==> config.mk <==
export PLATFORM = ihp-sg13g2
export DESIGN_NAME = dual_key_debounce_flat
export DESIGN_NICKNAME = d
export VERILOG_FILES = /design/src/rtl/gate_io_pkg.sv /design/src/rtl/dual_key_debounce_if.sv /design/src/rtl/debounce_channel.sv /design/src/rtl/dual_key_debounce.sv /design/src/flat_wrapper.sv
export SDC_FILE = /design/constraint.sdc
export NUM_CORES = 1
export LEC_CHECK = 0
export BUFFER_PORTS_ARGS = -buffer_cell sg13g2_buf_2
export CORE_UTILIZATION = 64
export DETAILED_ROUTE_END_ITERATION = 8
export MAX_ROUTING_LAYER = Metal4
export PLACE_DENSITY = 0.91
export SETUP_SLACK_MARGIN = 0.05
export SLEW_MARGIN = 25
export SYNTH_ARGS = -nofsm -noshare
export SYNTH_HDL_FRONTEND = slang
export SYNTH_SLANG_ARGS = --single-unit
==> constraint.sdc <==
create_clock -name clk -period 2.9 [get_ports clk]
set_input_delay 0 -clock clk [delete_from_list [all_inputs] [get_ports clk]]
set_output_delay 0 -clock clk [all_outputs]
set_load 0.01 [all_outputs]
==> src/rtl/gate_io_pkg.sv <==
// Shared types and helpers for the push-button conditioning block.
// Latency: n/a (declarations only).
// Backpressure: n/a (declarations only).
package gate_io_pkg;

    // Number of push-button channels. Bit 0 feeds gate in1, bit 1 feeds in2.
    localparam int NUM_KEYS = 2;

    // One bit per key channel.
    typedef logic [NUM_KEYS-1:0] key_vec_t;

    // Width of a counter that must hold 0 .. value-1.
    // $clog2(1) is 0, so the result is clamped to at least one bit.
    function automatic int clog2_min1(input int value);
        int w;
        w = $clog2(value);
        return (w < 1) ? 1 : w;
    endfunction

endpackage : gate_io_pkg

==> src/rtl/dual_key_debounce_if.sv <==
// Bundle of key inputs and conditioned outputs for the dual-key debouncer.
// Latency: n/a (wiring only).
// Backpressure: none; every signal is a plain level or pulse.
//
// Signals:
//   key_raw    raw asynchronous button pins (polarity set by the debouncer)
//   key_out    debounced level per key, 1 = pressed
//   press_p    1-cycle pulse when key_out rises
//   release_p  1-cycle pulse when key_out falls
// Modports:
//   master     the side that owns the buttons and consumes the results
//   slave      the debouncer itself
interface dual_key_debounce_if;
    import gate_io_pkg::*;

    key_vec_t key_raw;
    key_vec_t key_out;
    key_vec_t press_p;
    key_vec_t release_p;

    modport master (
        output key_raw,
        input  key_out,
        input  press_p,
        input  release_p
    );

    modport slave (
        input  key_raw,
        output key_out,
        output press_p,
        output release_p
    );

endinterface : dual_key_debounce_if

==> src/rtl/debounce_channel.sv <==
// One key: polarity normalise, 2-FF synchroniser, stable-count filter, edge pulses.
// Latency: level changes DEBOUNCE_CYCLES+1 edges after the first s1 capture.
// Backpressure: none; outputs are free-running registers.
//
// Ports:
//   clk      system clock
//   rst_n    asynchronous active-low reset
//   raw      asynchronous button pin
//   level    debounced level, 1 = pressed
//   rise_p   1-cycle pulse on the first cycle level is 1
//   fall_p   1-cycle pulse on the first cycle level is 0
module debounce_channel
    import gate_io_pkg::*;
#(
    parameter logic [15:0] DEBOUNCE_CYCLES = 16'd50000,
    parameter bit          RAW_ACTIVE_LOW  = 1'b1
) (
    input  logic clk,
    input  logic rst_n,
    input  logic raw,
    output logic level,
    output logic rise_p,
    output logic fall_p
);

    // Counter holds 0 .. DEBOUNCE_CYCLES-1; the terminal value is where a
    // change is accepted, so the counter never needs to reach DEBOUNCE_CYCLES.
    localparam int              CNT_W    = clog2_min1(int'(DEBOUNCE_CYCLES));
    localparam logic [CNT_W-1:0] CNT_TERM = CNT_W'(DEBOUNCE_CYCLES - 16'd1);

    // Normalised key: 1 = pressed regardless of button wiring.
    logic             key_norm;
    logic             s1;
    logic             s2;
    logic [CNT_W-1:0] cnt;

    assign key_norm = raw ^ RAW_ACTIVE_LOW;

    // The synchroniser holds normalised values, so clearing it to 0 puts it
    // at the "not pressed" idle level whatever the pin polarity is.
    always_ff @(posedge clk or negedge rst_n) begin
        if (!rst_n) begin
            s1     <= 1'b0;
            s2     <= 1'b0;
            cnt    <= '0;
            level  <= 1'b0;
            rise_p <= 1'b0;
            fall_p <= 1'b0;
        end else begin
            s1     <= key_norm;
            s2     <= s1;
            rise_p <= 1'b0;
            fall_p <= 1'b0;

            if (s2 == level) begin
                // Any sample agreeing with the current level restarts the
                // stability window, which is what rejects bounce.
                cnt <= '0;
            end else if (cnt == CNT_TERM) begin
                // DEBOUNCE_CYCLES consecutive differing samples: accept.
                level  <= s2;
                cnt    <= '0;
                rise_p <= s2;
                fall_p <= ~s2;
            end else begin
                cnt <= cnt + 1'b1;
            end
        end
    end

    // A channel can only move in one direction per edge.
    a_pulse_exclusive : assert property (
        @(posedge clk) disable iff (!rst_n) !(rise_p && fall_p)
    );

    // Pulses coincide with the level they announce.
    a_rise_level : assert property (
        @(posedge clk) disable iff (!rst_n) rise_p |-> level
    );

    a_fall_level : assert property (
        @(posedge clk) disable iff (!rst_n) fall_p |-> !level
    );

endmodule : debounce_channel

==> src/rtl/dual_key_debounce.sv <==
// Conditions two raw push-buttons into clean levels plus press/release pulses.
// Latency: key_out changes DEBOUNCE_CYCLES+1 edges after the first sync capture.
// Backpressure: none; outputs are registers updated every clk edge.
//
// Ports:
//   clk    system clock, sole clock domain
//   rst_n  asynchronous active-low reset (release synchronised by the user)
//   io     slave side of dual_key_debounce_if:
//            key_raw   in   raw button pins, polarity per RAW_ACTIVE_LOW
//            key_out   out  debounced level, bit 0 -> in1, bit 1 -> in2
//            press_p   out  1-cycle pulse on key_out 0->1
//            release_p out  1-cycle pulse on key_out 1->0
//
// DEBOUNCE_CYCLES must be at least 1.
module dual_key_debounce
    import gate_io_pkg::*;
#(
    parameter logic [15:0] DEBOUNCE_CYCLES = 16'd50000,
    parameter bit          RAW_ACTIVE_LOW  = 1'b1
) (
    input  logic                 clk,
    input  logic                 rst_n,
    dual_key_debounce_if.slave   io
);

    key_vec_t level;
    key_vec_t rise;
    key_vec_t fall;

    // Channels share nothing but clock and reset, so simultaneous presses
    // simply produce simultaneous pulses.
    for (genvar g = 0; g < NUM_KEYS; g++) begin : g_key
        debounce_channel #(
            .DEBOUNCE_CYCLES (DEBOUNCE_CYCLES),
            .RAW_ACTIVE_LOW  (RAW_ACTIVE_LOW)
        ) u_channel (
            .clk    (clk),
            .rst_n  (rst_n),
            .raw    (io.key_raw[g]),
            .level  (level[g]),
            .rise_p (rise[g]),
            .fall_p (fall[g])
        );
    end

    assign io.key_out   = level;
    assign io.press_p   = rise;
    assign io.release_p = fall;

endmodule : dual_key_debounce
==> src/flat_wrapper.sv <==
// flat-port wrapper written by rule: the top's interface ports become plain ports
module dual_key_debounce_flat import gate_io_pkg::*;
#(
    parameter logic [15:0] DEBOUNCE_CYCLES = 16'd50000,
    parameter bit          RAW_ACTIVE_LOW  = 1'b1
)
  (clk, rst_n, io_key_raw, io_key_out, io_press_p, io_release_p);
  dual_key_debounce_if io_i ();
  input  logic clk;
  input  logic rst_n;
  input wire logic [$bits(io_i.key_raw)-1:0] io_key_raw;
  output wire logic [$bits(io_i.key_out)-1:0] io_key_out;
  output wire logic [$bits(io_i.press_p)-1:0] io_press_p;
  output wire logic [$bits(io_i.release_p)-1:0] io_release_p;
  assign io_i.key_raw = io_key_raw;
  assign io_key_out = io_i.key_out;
  assign io_press_p = io_i.press_p;
  assign io_release_p = io_i.release_p;
  dual_key_debounce #(.DEBOUNCE_CYCLES(DEBOUNCE_CYCLES), .RAW_ACTIVE_LOW(RAW_ACTIVE_LOW)) u_core (.clk(clk), .rst_n(rst_n), .io(io_i));
endmodule
---- After elaboration in Yosys (flattened, before gate mapping) ----
Cells that the tools add are included.
Widths: inputs -> output; s select.
operators by class
  multiply operators ...................... 0
  equality and inequality tests ........... 4
  div/mod/pow operators ................... 0
  shift-type cells ........................ 0
  muxes and demuxes ....................... 12
  reductions and logical operators ........ 2
  $add $sub $neg .......................... 2
  magnitude comparators ................... 0
  bitwise gates (word level) .............. 6
operator list
  cell                   number
  $mux 16                4
  $add 16x1->16 const B  2
  $eq 16x16->1 const B   2
  $mux 1                 8
  $not 1->1              6
  $reduce_and 2->1       2
  $eq 1x1->1             2
storage, ports and cells
  output and inout bits ................... 6
  bits in read-only memories .............. 0
  latch bits .............................. 0
  input port bits ......................... 4
  flip-flop bits (word level) ............. 42
  memories ................................ 0
  bits in writable memories ............... 0
  logic and storage cells ................. 38

---- Depth between registers and ports, before layout ----
Gate-level depths: netlist (run 1).
  depth in word-level cells ............... 3
  mapped depth ............................ 5

---- Hierarchy ----
Synthesis (run 1) repeated with hierarchy kept, for this count alone.
unflattened totals
  cells, all modules ...................... 188
  area total of the unflattened synthesis .. 3563.5 sq um
by module, submodules not included
  module            sequential area each (sq um)  area each (sq um)  cells an instance  times used
  debounce_channel  1028.8                        1781.7             94                 2

---- Worst setup path before layout (run 1) ----
No wires, ideal clock.
  kind .................................... register to register
  start point ............................. reg u_core.g_key[0].u_channel.cnt[0]
  end point ............................... reg u_core.g_key[0].u_channel.cnt[12]
  data required time ...................... 2776 ps
  arrival ................................. 776 ps
  buffers on the path ..................... 1
  setup slack ............................. 2000 ps
  stages on the path, launching flop included .. 6
  clock period less this slack ............ 900 ps
  path through ............................ dfrbpq_1 > nand4_1 > buf_4 > nor4_1 > xnor2_1 > nor2_1
between the ends
  longest elaborated chain between the ends .. 3
RTL lines
  what                                                  line                                            RTL
  start: declaration                                    debounce_channel.sv:35                          logic [CNT_W-1:0] cnt;
  start signal: assignment                              debounce_channel.sv:66                          cnt <= cnt + 1'b1;
  $add 16x1->16 / $eq 16x16->1 (equally long branches)  debounce_channel.sv:66, debounce_channel.sv:59
  $mux 16 (*)                                           debounce_channel.sv:59                          end else if (cnt == CNT_TERM) begin
  $mux 16 (*)                                           debounce_channel.sv:55                          if (s2 == level) begin
Mark *: on every way between the ends. The rest lies on a longest branch, timed or not.
A chain may end at the register's enable or synchronous reset.

==> results of run 1 <==
==> cells in the final DEF (no fill, tap or decap) <==
master / n
nor4_1: 10
dlygate4sd3_1: 3
inv_1: 14
nor4_2: 2
nand4_1: 8
nand2_2: 2
or2_1: 2
xnor2_1: 24
and2_1: 2
nand2b_1: 2
and4_1: 2
xor2_1: 8
buf_2: 9
a21o_1: 2
nand3_1: 10
nor2_1: 36
buf_4: 9
nor3_1: 10
buf_1: 9
dfrbpq_1: 42
nand2_1: 10
mux2_1: 2
==> metal layers <==
layer | wire length [microns] | track usage (%) | up-vias
Metal1 | - | - | 722
Metal2 | 3041 | 18.90 | 644
Metal3 | 1994 | 9.024 | 67
Metal4 | 335 | 0.4396 | 0
Metal5 | 0 | - | -
==> flip-flops by register name (all words and copies together), names as in the netlist <==
signal,cells
u_core.g_key.u_channel.cnt,32
u_core.g_key.u_channel.fall_p,2
u_core.g_key.u_channel.level,2
u_core.g_key.u_channel.rise_p,2
u_core.g_key.u_channel.s1,2
u_core.g_key.u_channel.s2,2
==> worst max path at each step <==
| stage | startpoint | endpoint | slack, ns |
|---|---|---|---|
| CTS | rst_n | u_core.g_key[1].u_channel.cnt[6] | 1.74 |
| floorplan | u_core.g_key[0].u_channel.cnt[0] | u_core.g_key[0].u_channel.cnt[12] | 2.00 |
| global placement | u_core.g_key[0].u_channel.cnt[0] | u_core.g_key[0].u_channel.cnt[13] | 1.86 |
| detailed placement | u_core.g_key[1].u_channel.cnt[0] | u_core.g_key[1].u_channel.cnt[15] | 1.81 |
| global route | rst_n | u_core.g_key[1].u_channel.cnt[5] | 1.64 |
| finish | rst_n | u_core.g_key[1].u_channel.cnt[5] | 1.72 |
==> kinds of logic after synthesis <==
logic type	Yosys count	synth area share (%)
buffers and inverters	18	3.655
DFF	42	57.56
AOI/OAI and AO/OA	2	0.7107
and+or+nand+nor	96	24.06
xor gates and xnor gates	32	12.99
muxes	2	1.015
==> power groups by stage <==
stage / combinational, W / sequential [W] / clock, W
global placement: 0.0000205 / 0.000805 / 0
CTS: 0.0000245 / 0.000796 / 0.000258
finish: 0.0000245 / 0.000796 / 0.000253
detailed placement: 0.0000218 / 0.000806 / 0
global route: 0.0000275 / 0.000796 / 0.000282
floorplan: 0.00000938 / 0.000805 / 0
==> synthesized netlist by cell type, drive strengths merged <==
cell type / count / share of area [%]
nand2: 12 / 2.6
xor2: 8 / 3.2
a21o: 2 / 0.71
inv: 8 / 1.2
nand4: 8 / 2.4
xnor2: 24 / 9.7
nor4: 12 / 4.3
nand3: 10 / 2.5
nand2b: 2 / 0.51
mux2: 2 / 1.0
and2: 2 / 0.51
buf: 10 / 2.4
dfrbpq: 42 / 58
nor3: 10 / 2.5
nor2: 36 / 7.3
and4: 2 / 0.81
or2: 2 / 0.51
==> through the flow <==
step	setup WS [ns]	hold slack (ns)	cells
4_1_cts	1.742	0.1966	218
3_5_place_dp	1.808	0.1099	200
6_report	1.720	0.1977	218
5_1_grt	1.639	0.2021	218
2_1_floorplan	2.000	0.05084	192
3_3_place_gp	1.862	0.1100	200
==> worst max-delay path, delay by kind of cell <==
kind | cells | cell delay, ns
buffers and inverters | 5 | 1.22
==> final cells by class <==
type / instances / share of cell area, %
Multi-Input combinational cell: 132 / 36.04
Sequential cell: 42 / 53.49
Inverter: 8 / 1.132
Clock buffer: 9 / 3.396
Timing Repair Buffer: 21 / 5.094
Clock inverter: 6 / 0.8491
==> impl_metrics.ini, run 1 <==
[status]
run_status = complete, no violations

[power_and_ir_drop]
sw_frac_of_total_pct = 14.44
power.switching_w = 0.0001551
pwr-share-comb_pct = 2.3
p_clk_share_pct = 23.6
peakVddDrop_uv = 1739
p_leak_nw = 113.3
intPower_w = 0.0009186
finalPower_w = 0.001074
seqPwrFrac_pct = 74.2
powerDensity_nw_per_um2 = 279.2

[drt]
drtAntennaViolNets = 0
wire_per_inst_microns = 24.64
vias_per_cell = 6.573
initialDrtViolationCount = 88
drc = 0
vias = 1433
drt-pass1-iter-count = 4
drt_wl_total_microns = 5371

[placement]
dpl-instance-area_sq_um = 3634
port_buffers = 9
post-dp-hpwl_microns = 3733
gp_congestion = 0.5486

[hold_path]
hold_end = u_core.g_key[0].u_channel.s2
hold_depth = 0
worstHoldStart = u_core.g_key[0].u_channel.s1
worst_hold_path_type = register to register

[floorplan]
fp.dieH_microns = 109.7
taps = 0
fp.dieW_microns = 109.7
ioPinCount = 10
dieArea_sq_um = 12040
coreArea_sq_um = 5343
start_util_pct = 66.89
rows = 19

[layout]
final_util_pct = 71.99
multi_input_area_sq_um = 1386
n_fill_cell = 218
area_delta_synth_final_pct = 7.614
drive_gt1_share_pct = 10.09
n_antenna_cell = 0
finalInstanceArea_sq_um = 3847
final_nets = 218
ff_latch_area_sq_um = 2058

[global_routing]
track_usage_pct = 9.411
antenna_found_initial = 0
grt_max_degree = 9
grt_overflow_total = 0
grt_pass1_vias = 1486
grt_pass1_wl_microns = 9158

[timing]
tightest_slew_ns = 0.2522
setup-violations-final = 0
grt_setup_unrepaired = no
slew_violations = 0
final.setup.tns_ns = 0
fanout_violations = 0
post-route-period-util_pct = 40.69
finClkSkew_ns = 0.005626
post-route-min-period_ns = 1.180
timing.slew.headroom_pct = 89.94
final_hold_viol_count = 0
fmax_mhz = 847.5

[clocking]
cts_resized = 0
cts_tree = done
cts_inserted_buffers = 9
cts_htree_levels = 3
cts_setup_buffers = 0
cts.sinks = 42
ctsRootBufferMaster = buf_4
cts_hold_buf = 3
clk_pin_slew_ns = 0.05
clk_latency_ns = 0.22
cts.path.max_buffers = 2

[flow_run]
maxCapViolations = 0

[logic_synthesis]
ys_seq_area_share_pct = 57.56
yosysWarnings = 1
netlist_instances = 192
syn-num-nets = 196
synth_area_per_cell_sq_um = 18.62
syn_area_sq_um = 3574
yosysUniqueCellTypes = 20
ys_seq_elements = 42

[critical_path]
cp_slowest_stage_delay_ns = 0.35
reg2reg_to = u_core.g_key[1].u_channel.cnt[13]
ff2ff_path_depth = 5
cp_common_cell = buf_1
r2r_start = u_core.g_key[1].u_channel.cnt[0]
reg2reg_slack_ns = 1.79
crit_path_start_kind = input pin
arrival_ns = 1.22
critical-path-slowest-cell = dlygate4sd3_1
cp.required_ns = 2.94
crit_fanout = 8
crit_chain = dlygate4sd3_1 > buf_2 > buf_1 > buf_1 > buf_1
path_class = input pin to async pin
endpoint_kind = async pin
No activity file was read; power rests on OpenSTA's default activity.
==> run 2, diff against run 1 <==
Settings changed: CORE_UTILIZATION 64 to 59, PLACE_DENSITY 0.91 to 0.85.
Clock period 2.9 ns to 1.25 ns, I/O delays scaled along.
==> run 2 against run 1 <==
Flip-flop and latch count is the same; die area grew 5.7%; non-clock buffer count grew 3; sequential share of layout area shrank 0.33 points; core utilization shrank 5.7 points; first-iteration DRC count shrank 41%; worst setup slack lost 1.5 ns; critical endpoint is now u_core.g_key[1].u_channel.cnt[12]; highest routed layer unchanged.
==> impl_metrics.ini, run 2 (synthesis results as in run 1) <==
[clocking]
cts.path.max_buffers = 2
cts_htree_levels = 3
clk_pin_slew_ns = 0.04
cts_inserted_buffers = 9
cts.sinks = 42
ctsRootBufferMaster = buf_4
cts_tree = done
clk_latency_ns = 0.22

[floorplan]
rows = 20
start_util_pct = 61.18
fp.dieW_microns = 112.8
fp.dieH_microns = 112.8
dieArea_sq_um = 12730
ioPinCount = 10
taps = 0
coreArea_sq_um = 5842

[critical_path]
reg2reg_to = u_core.g_key[1].u_channel.cnt[12]
reg2reg_slack_ns = 0.18
path_class = register to register
r2r_start = u_core.g_key[1].u_channel.cnt[0]
endpoint_kind = register
cp.required_ns = 1.35
ff2ff_path_depth = 5
crit_path_start_kind = register
arrival_ns = 1.18
crit_fanout = 8

[layout]
drive_gt1_share_pct = 10.41
layout_common_cells = dfrbpq_1, nor2_1, xnor2_1
final_nets = 221
max_flop_register = u_core.g_key.u_channel.cnt
largest_reg_flops = 32
area_delta_synth_final_pct = 8.274
n_antenna_cell = 0
finalInstanceArea_sq_um = 3870
final_common_cell = dfrbpq_1

[timing]
timing.slew.headroom_pct = 90.33
post-route-period-util_pct = 85.92
final_hold_viol_count = 0
slew_violations = 0
finClkSkew_ns = 0.006460
fanout_violations = 0
fmax_mhz = 931.1
worst_slack_ns = 0.1760
grt_setup_unrepaired = no
tightest_slew_ns = 0.2425
setup-violations-final = 0
final.setup.tns_ns = 0
post-route-min-period_ns = 1.074

[drt]
initialDrtViolationCount = 52
drtAntennaViolNets = 0
drt_wl_total_microns = 5023
dr_wl_metal3_microns = 2024
vias_per_cell = 6.195
wl_metal4_microns = 76
drt-pass1-iter-count = 4
drc = 0
top_layer = Metal4
wire_per_inst_microns = 22.73
vias = 1369
wl_metal2_microns = 2922

[global_routing]
track_usage_pct = 8.484
grt_max_degree = 9
grt_pass1_wl_microns = 8481
antenna_found_initial = 0
grt_overflow_total = 0
grt_pass1_vias = 1415

[hold_path]
worst_hold_path_type = input pin to async pin

[power_and_ir_drop]
p_leak_nw = 142.8
power.switching_w = 0.0003502
sw_frac_of_total_pct = 14.11
intPower_w = 0.002131
p_clk_share_pct = 23.3
powerDensity_nw_per_um2 = 641.1
seqPwrFrac_pct = 74.4
pwr-share-comb_pct = 2.2
peakVddDrop_uv = 3380

[placement]
gp_congestion = 0.5531
post-dp-hpwl_microns = 3652
dp_slack_ns = 0.1702
port_buffers = 9
dpl-instance-area_sq_um = 3663

[flow_run]
maxCapViolations = 0

[status]
run_status = complete, no violations
==> run 2: cell count changes in the layout (fill, tap and decap cells not counted) <==
cell	delta
buf_1	+4
dlygate4sd3_1	-1
nor4_1	-1
nor4_2	+1
==> run 2: cell type report <==
type,instances,area [sq um]
fill,267,1972
clock inverter,6,32.66
clock buffer,9,130.6
inverter,8,43.55
timing repair buffer,24,208.7
multi-input combinational,132,1397
sequential,42,2058
==> run 2: metrics by stage <==
step | util, % | total power [W] | hold slack, ns | instances
after global placement | 62.70 | 0.001916 | 0.1107 | 204
after CTS | 66.06 | 0.002498 | 0.007753 | 221
final | 66.24 | 0.002481 | 0.01126 | 221
after detailed placement | 62.70 | 0.001922 | 0.1116 | 204
after floorplan | - | 0.001888 | 0.05084 | 192
after global routing | 66.24 | 0.002561 | 0.0002509 | 221
==> run 2: worst max-delay path, stage by stage, from the launching register on <==
cell and delay, ns:
dfrbpq_1 0.25, nand4_1 0.12, buf_1 0.17, nor4_1 0.23
xnor2_1 0.14, nor2_1 0.05
==> run 2: how the worst max path moves through the flow <==
stage	startpoint	end	slack, ns
2_1_floorplan	u_core.g_key[0].u_channel.cnt[0]	u_core.g_key[0].u_channel.cnt[12]	0.35
3_3_place_gp	u_core.g_key[1].u_channel.cnt[0]	u_core.g_key[1].u_channel.cnt[14]	0.25
3_5_place_dp	u_core.g_key[1].u_channel.cnt[0]	u_core.g_key[1].u_channel.cnt[15]	0.17
4_1_cts	u_core.g_key[1].u_channel.cnt[0]	u_core.g_key[1].u_channel.cnt[15]	0.15
5_1_grt	u_core.g_key[1].u_channel.cnt[0]	u_core.g_key[1].u_channel.cnt[13]	0.07
6_report	u_core.g_key[1].u_channel.cnt[0]	u_core.g_key[1].u_channel.cnt[12]	0.18
==> run 2: what timing repair did <==
action	in CTS	in global routing
hold endpoints to repair	2	0
setup buffers	0	0
resized for setup	0	1
endpoints found under the setup margin	0	1
hold buffers	2	0
==> run 2: metal layers <==
| layer | track usage (%) | vias to the layer above |
|---|---|---|
| Metal5 | - | - |
| Metal4 | 0 | 0 |
| Metal3 | 8.345 | 22 |
| Metal2 | 17.15 | 618 |
| Metal1 | - | 729 |
==> run 2: power by group through the flow <==
stage | registers, W | clock network (W) | logic [W]
after floorplan | 0.00187 | 0 | 0.0000217
after global placement | 0.00187 | 0 | 0.0000493
after detailed placement | 0.00187 | 0 | 0.0000521
after CTS | 0.00185 | 0.000596 | 0.0000561
after global routing | 0.00185 | 0.000652 | 0.0000623
final | 0.00185 | 0.000578 | 0.0000557
==> run 3, diff against run 2 <==
Settings changed: MAX_ROUTING_LAYER Metal4 to unset, REMOVE_ABC_BUFFERS set to 1.
==> run 3 against run 2 <==
Global-route usage is 2.3 points lower; non-clock buffer count stayed put; final cell count stayed put; worst setup slack better by 0.018 ns; critical path type unchanged; critical endpoint is now u_core.g_key[1].u_channel.cnt[9].
==> impl_metrics.ini, run 3 (synthesis results as in run 1) <==
[power_and_ir_drop]
finalPower_w = 0.002473
intPower_w = 0.002131
pwr-share-comb_pct = 2.2
sw_frac_of_total_pct = 13.83
power.switching_w = 0.0003421
p_clk_share_pct = 23.1
p_leak_nw = 143.3
peakVddDrop_uv = 5199
seqPwrFrac_pct = 74.7
powerDensity_nw_per_um2 = 639.0

[clocking]
clk_pin_slew_ns = 0.04
cts_tree = done
cts.sinks = 42
cts_htree_levels = 3
ctsRootBufferMaster = buf_4
cts.path.max_buffers = 2
clk_latency_ns = 0.22
cts_inserted_buffers = 9

[critical_path]
cp.required_ns = 1.35
path_class = register to register
arrival_ns = 1.16
crit_fanout = 6
r2r_start = u_core.g_key[1].u_channel.cnt[0]
worstSetupStartpoint = u_core.g_key[1].u_channel.cnt[0]
crit_path_start_kind = register
reg2reg_slack_ns = 0.19
endpoint_kind = register

[placement]
dp_slack_ns = 0.08328
dp_cells = 203
post-dp-hpwl_microns = 3673
gp_congestion = 0.4889
port_buffers = 9

[drt]
drt_wl_total_microns = 4979
wl_metal4_microns = 227
drtAntennaViolNets = 0
drt-pass1-iter-count = 4
vias_per_cell = 6.425
initialDrtViolationCount = 71
wire_per_inst_microns = 22.53
wl_metal2_microns = 2711
vias = 1420
dr_wl_metal3_microns = 2040
drc = 0

[floorplan]
ioPinCount = 10
fp.dieH_microns = 112.8
fp.dieW_microns = 112.8
coreArea_sq_um = 5842
taps = 0
start_util_pct = 61.18
rows = 20
dieArea_sq_um = 12730

[global_routing]
grt_overflow_total = 0
grt_pass1_vias = 1481
grt_max_degree = 9
grt_pass1_wl_microns = 8661
track_usage_pct = 6.224
antenna_found_initial = 0

[status]
run_status = complete, no violations

[layout]
final_common_cell = dfrbpq_1
largest_reg_flops = 32
n_antenna_cell = 0
final_nets = 221
final_cells = 221
layout_common_cells = dfrbpq_1, nor2_1, xnor2_1
area_delta_synth_final_pct = 8.274
max_flop_register = u_core.g_key.u_channel.cnt
n_fill_cell = 262
drive_gt1_share_pct = 11.31

[hold_path]
worst_hold_path_type = input pin to async pin

[timing]
post-route-min-period_ns = 1.056
fin_hold_ws_ns = 0.01610
worst_slack_ns = 0.1938
fmax_mhz = 946.8
grt_setup_unrepaired = no
slew_violations = 0
final.setup.tns_ns = 0
fanout_violations = 0
tightest_slew_ns = 0.2483
setup-violations-final = 0
timing.slew.headroom_pct = 90.10
finClkSkew_ns = 0.003593
final_hold_viol_count = 0
post-route-period-util_pct = 84.50

[flow_run]
maxCapViolations = 0
[run 3: cell count changes in the layout (fill, tap and decap cells not counted)]
| cell | change |
|---|---|
| buf_2 | +2 |
| nor4_1 | +1 |
| nor4_2 | -1 |
| buf_4 | +1 |
| buf_1 | -3 |
[run 3: power groups by stage]
stage / registers (W) / logic (W) / clock network (W)
after global placement: 0.00187 / 0.0000479 / 0
after global routing: 0.00185 / 0.0000614 / 0.000627
after floorplan: 0.00187 / 0.0000205 / 0
final: 0.00185 / 0.0000548 / 0.000571
after detailed placement: 0.00187 / 0.0000506 / 0
after CTS: 0.00185 / 0.0000550 / 0.000581
[run 3: area by class of cell]
cell class / count / area (sq um) / area share [%]
Clock inverter: 6 / 32.66 / 0.8439
Sequential cell: 42 / 2058 / 53.16
Inverter: 8 / 43.55 / 1.125
Clock buffer: 9 / 130.6 / 3.376
Multi-Input combinational cell: 132 / 1386 / 35.82
Timing Repair Buffer: 24 / 219.5 / 5.673
[run 3: what timing repair did]
action / 4_1_cts / 5_1_grt
endpoints found under the hold margin: 2 / 0
hold buffers: 2 / 0
endpoints found under the setup margin: 0 / 7
setup buffers: 0 / 1
resized for setup: 0 / 1
[run 3: per-layer routing]
metal	up-vias	GRT usage (%)	part of all wire (%)
Metal3	41	9.209	41
Metal4	0	0.1146	4.6
Metal1	723	-	-
Metal2	656	16.50	54
Metal5	-	0	0
[run 3: per-stage QoR]
| stage | cell area, sq um | utilization (%) |
|---|---|---|
| 2_1_floorplan | 3487 | - |
| 3_3_place_gp | 3658 | 62.61 |
| 3_5_place_dp | 3658 | 62.61 |
| 4_1_cts | 3854 | 65.96 |
| 5_1_grt | 3870 | 66.24 |
| 6_report | 3870 | 66.24 |
[run 3: worst max-delay path: stages (launching register included)]
cell	delay, ns
dfrbpq_1	0.25
nand4_1	0.12
buf_2	0.12
buf_1	0.11
nor3_1	0.16
xnor2_1	0.14
nor2_1	0.05
[run 3: worst paths after layout]
kind | endpoint | cells after the start
setup / recovery | u_core.g_key[1].u_channel.cnt[9] | 6
hold / removal | u_core.g_key[0].u_channel.cnt[1] | 1
setup reg to reg | u_core.g_key[1].u_channel.cnt[9] | 6
hold reg to reg | u_core.g_key[0].u_channel.s2 | 0
max in group asynchronous | u_core.g_key[1].u_channel.cnt[11] | 3
min in group clk | u_core.g_key[0].u_channel.s2 | 0
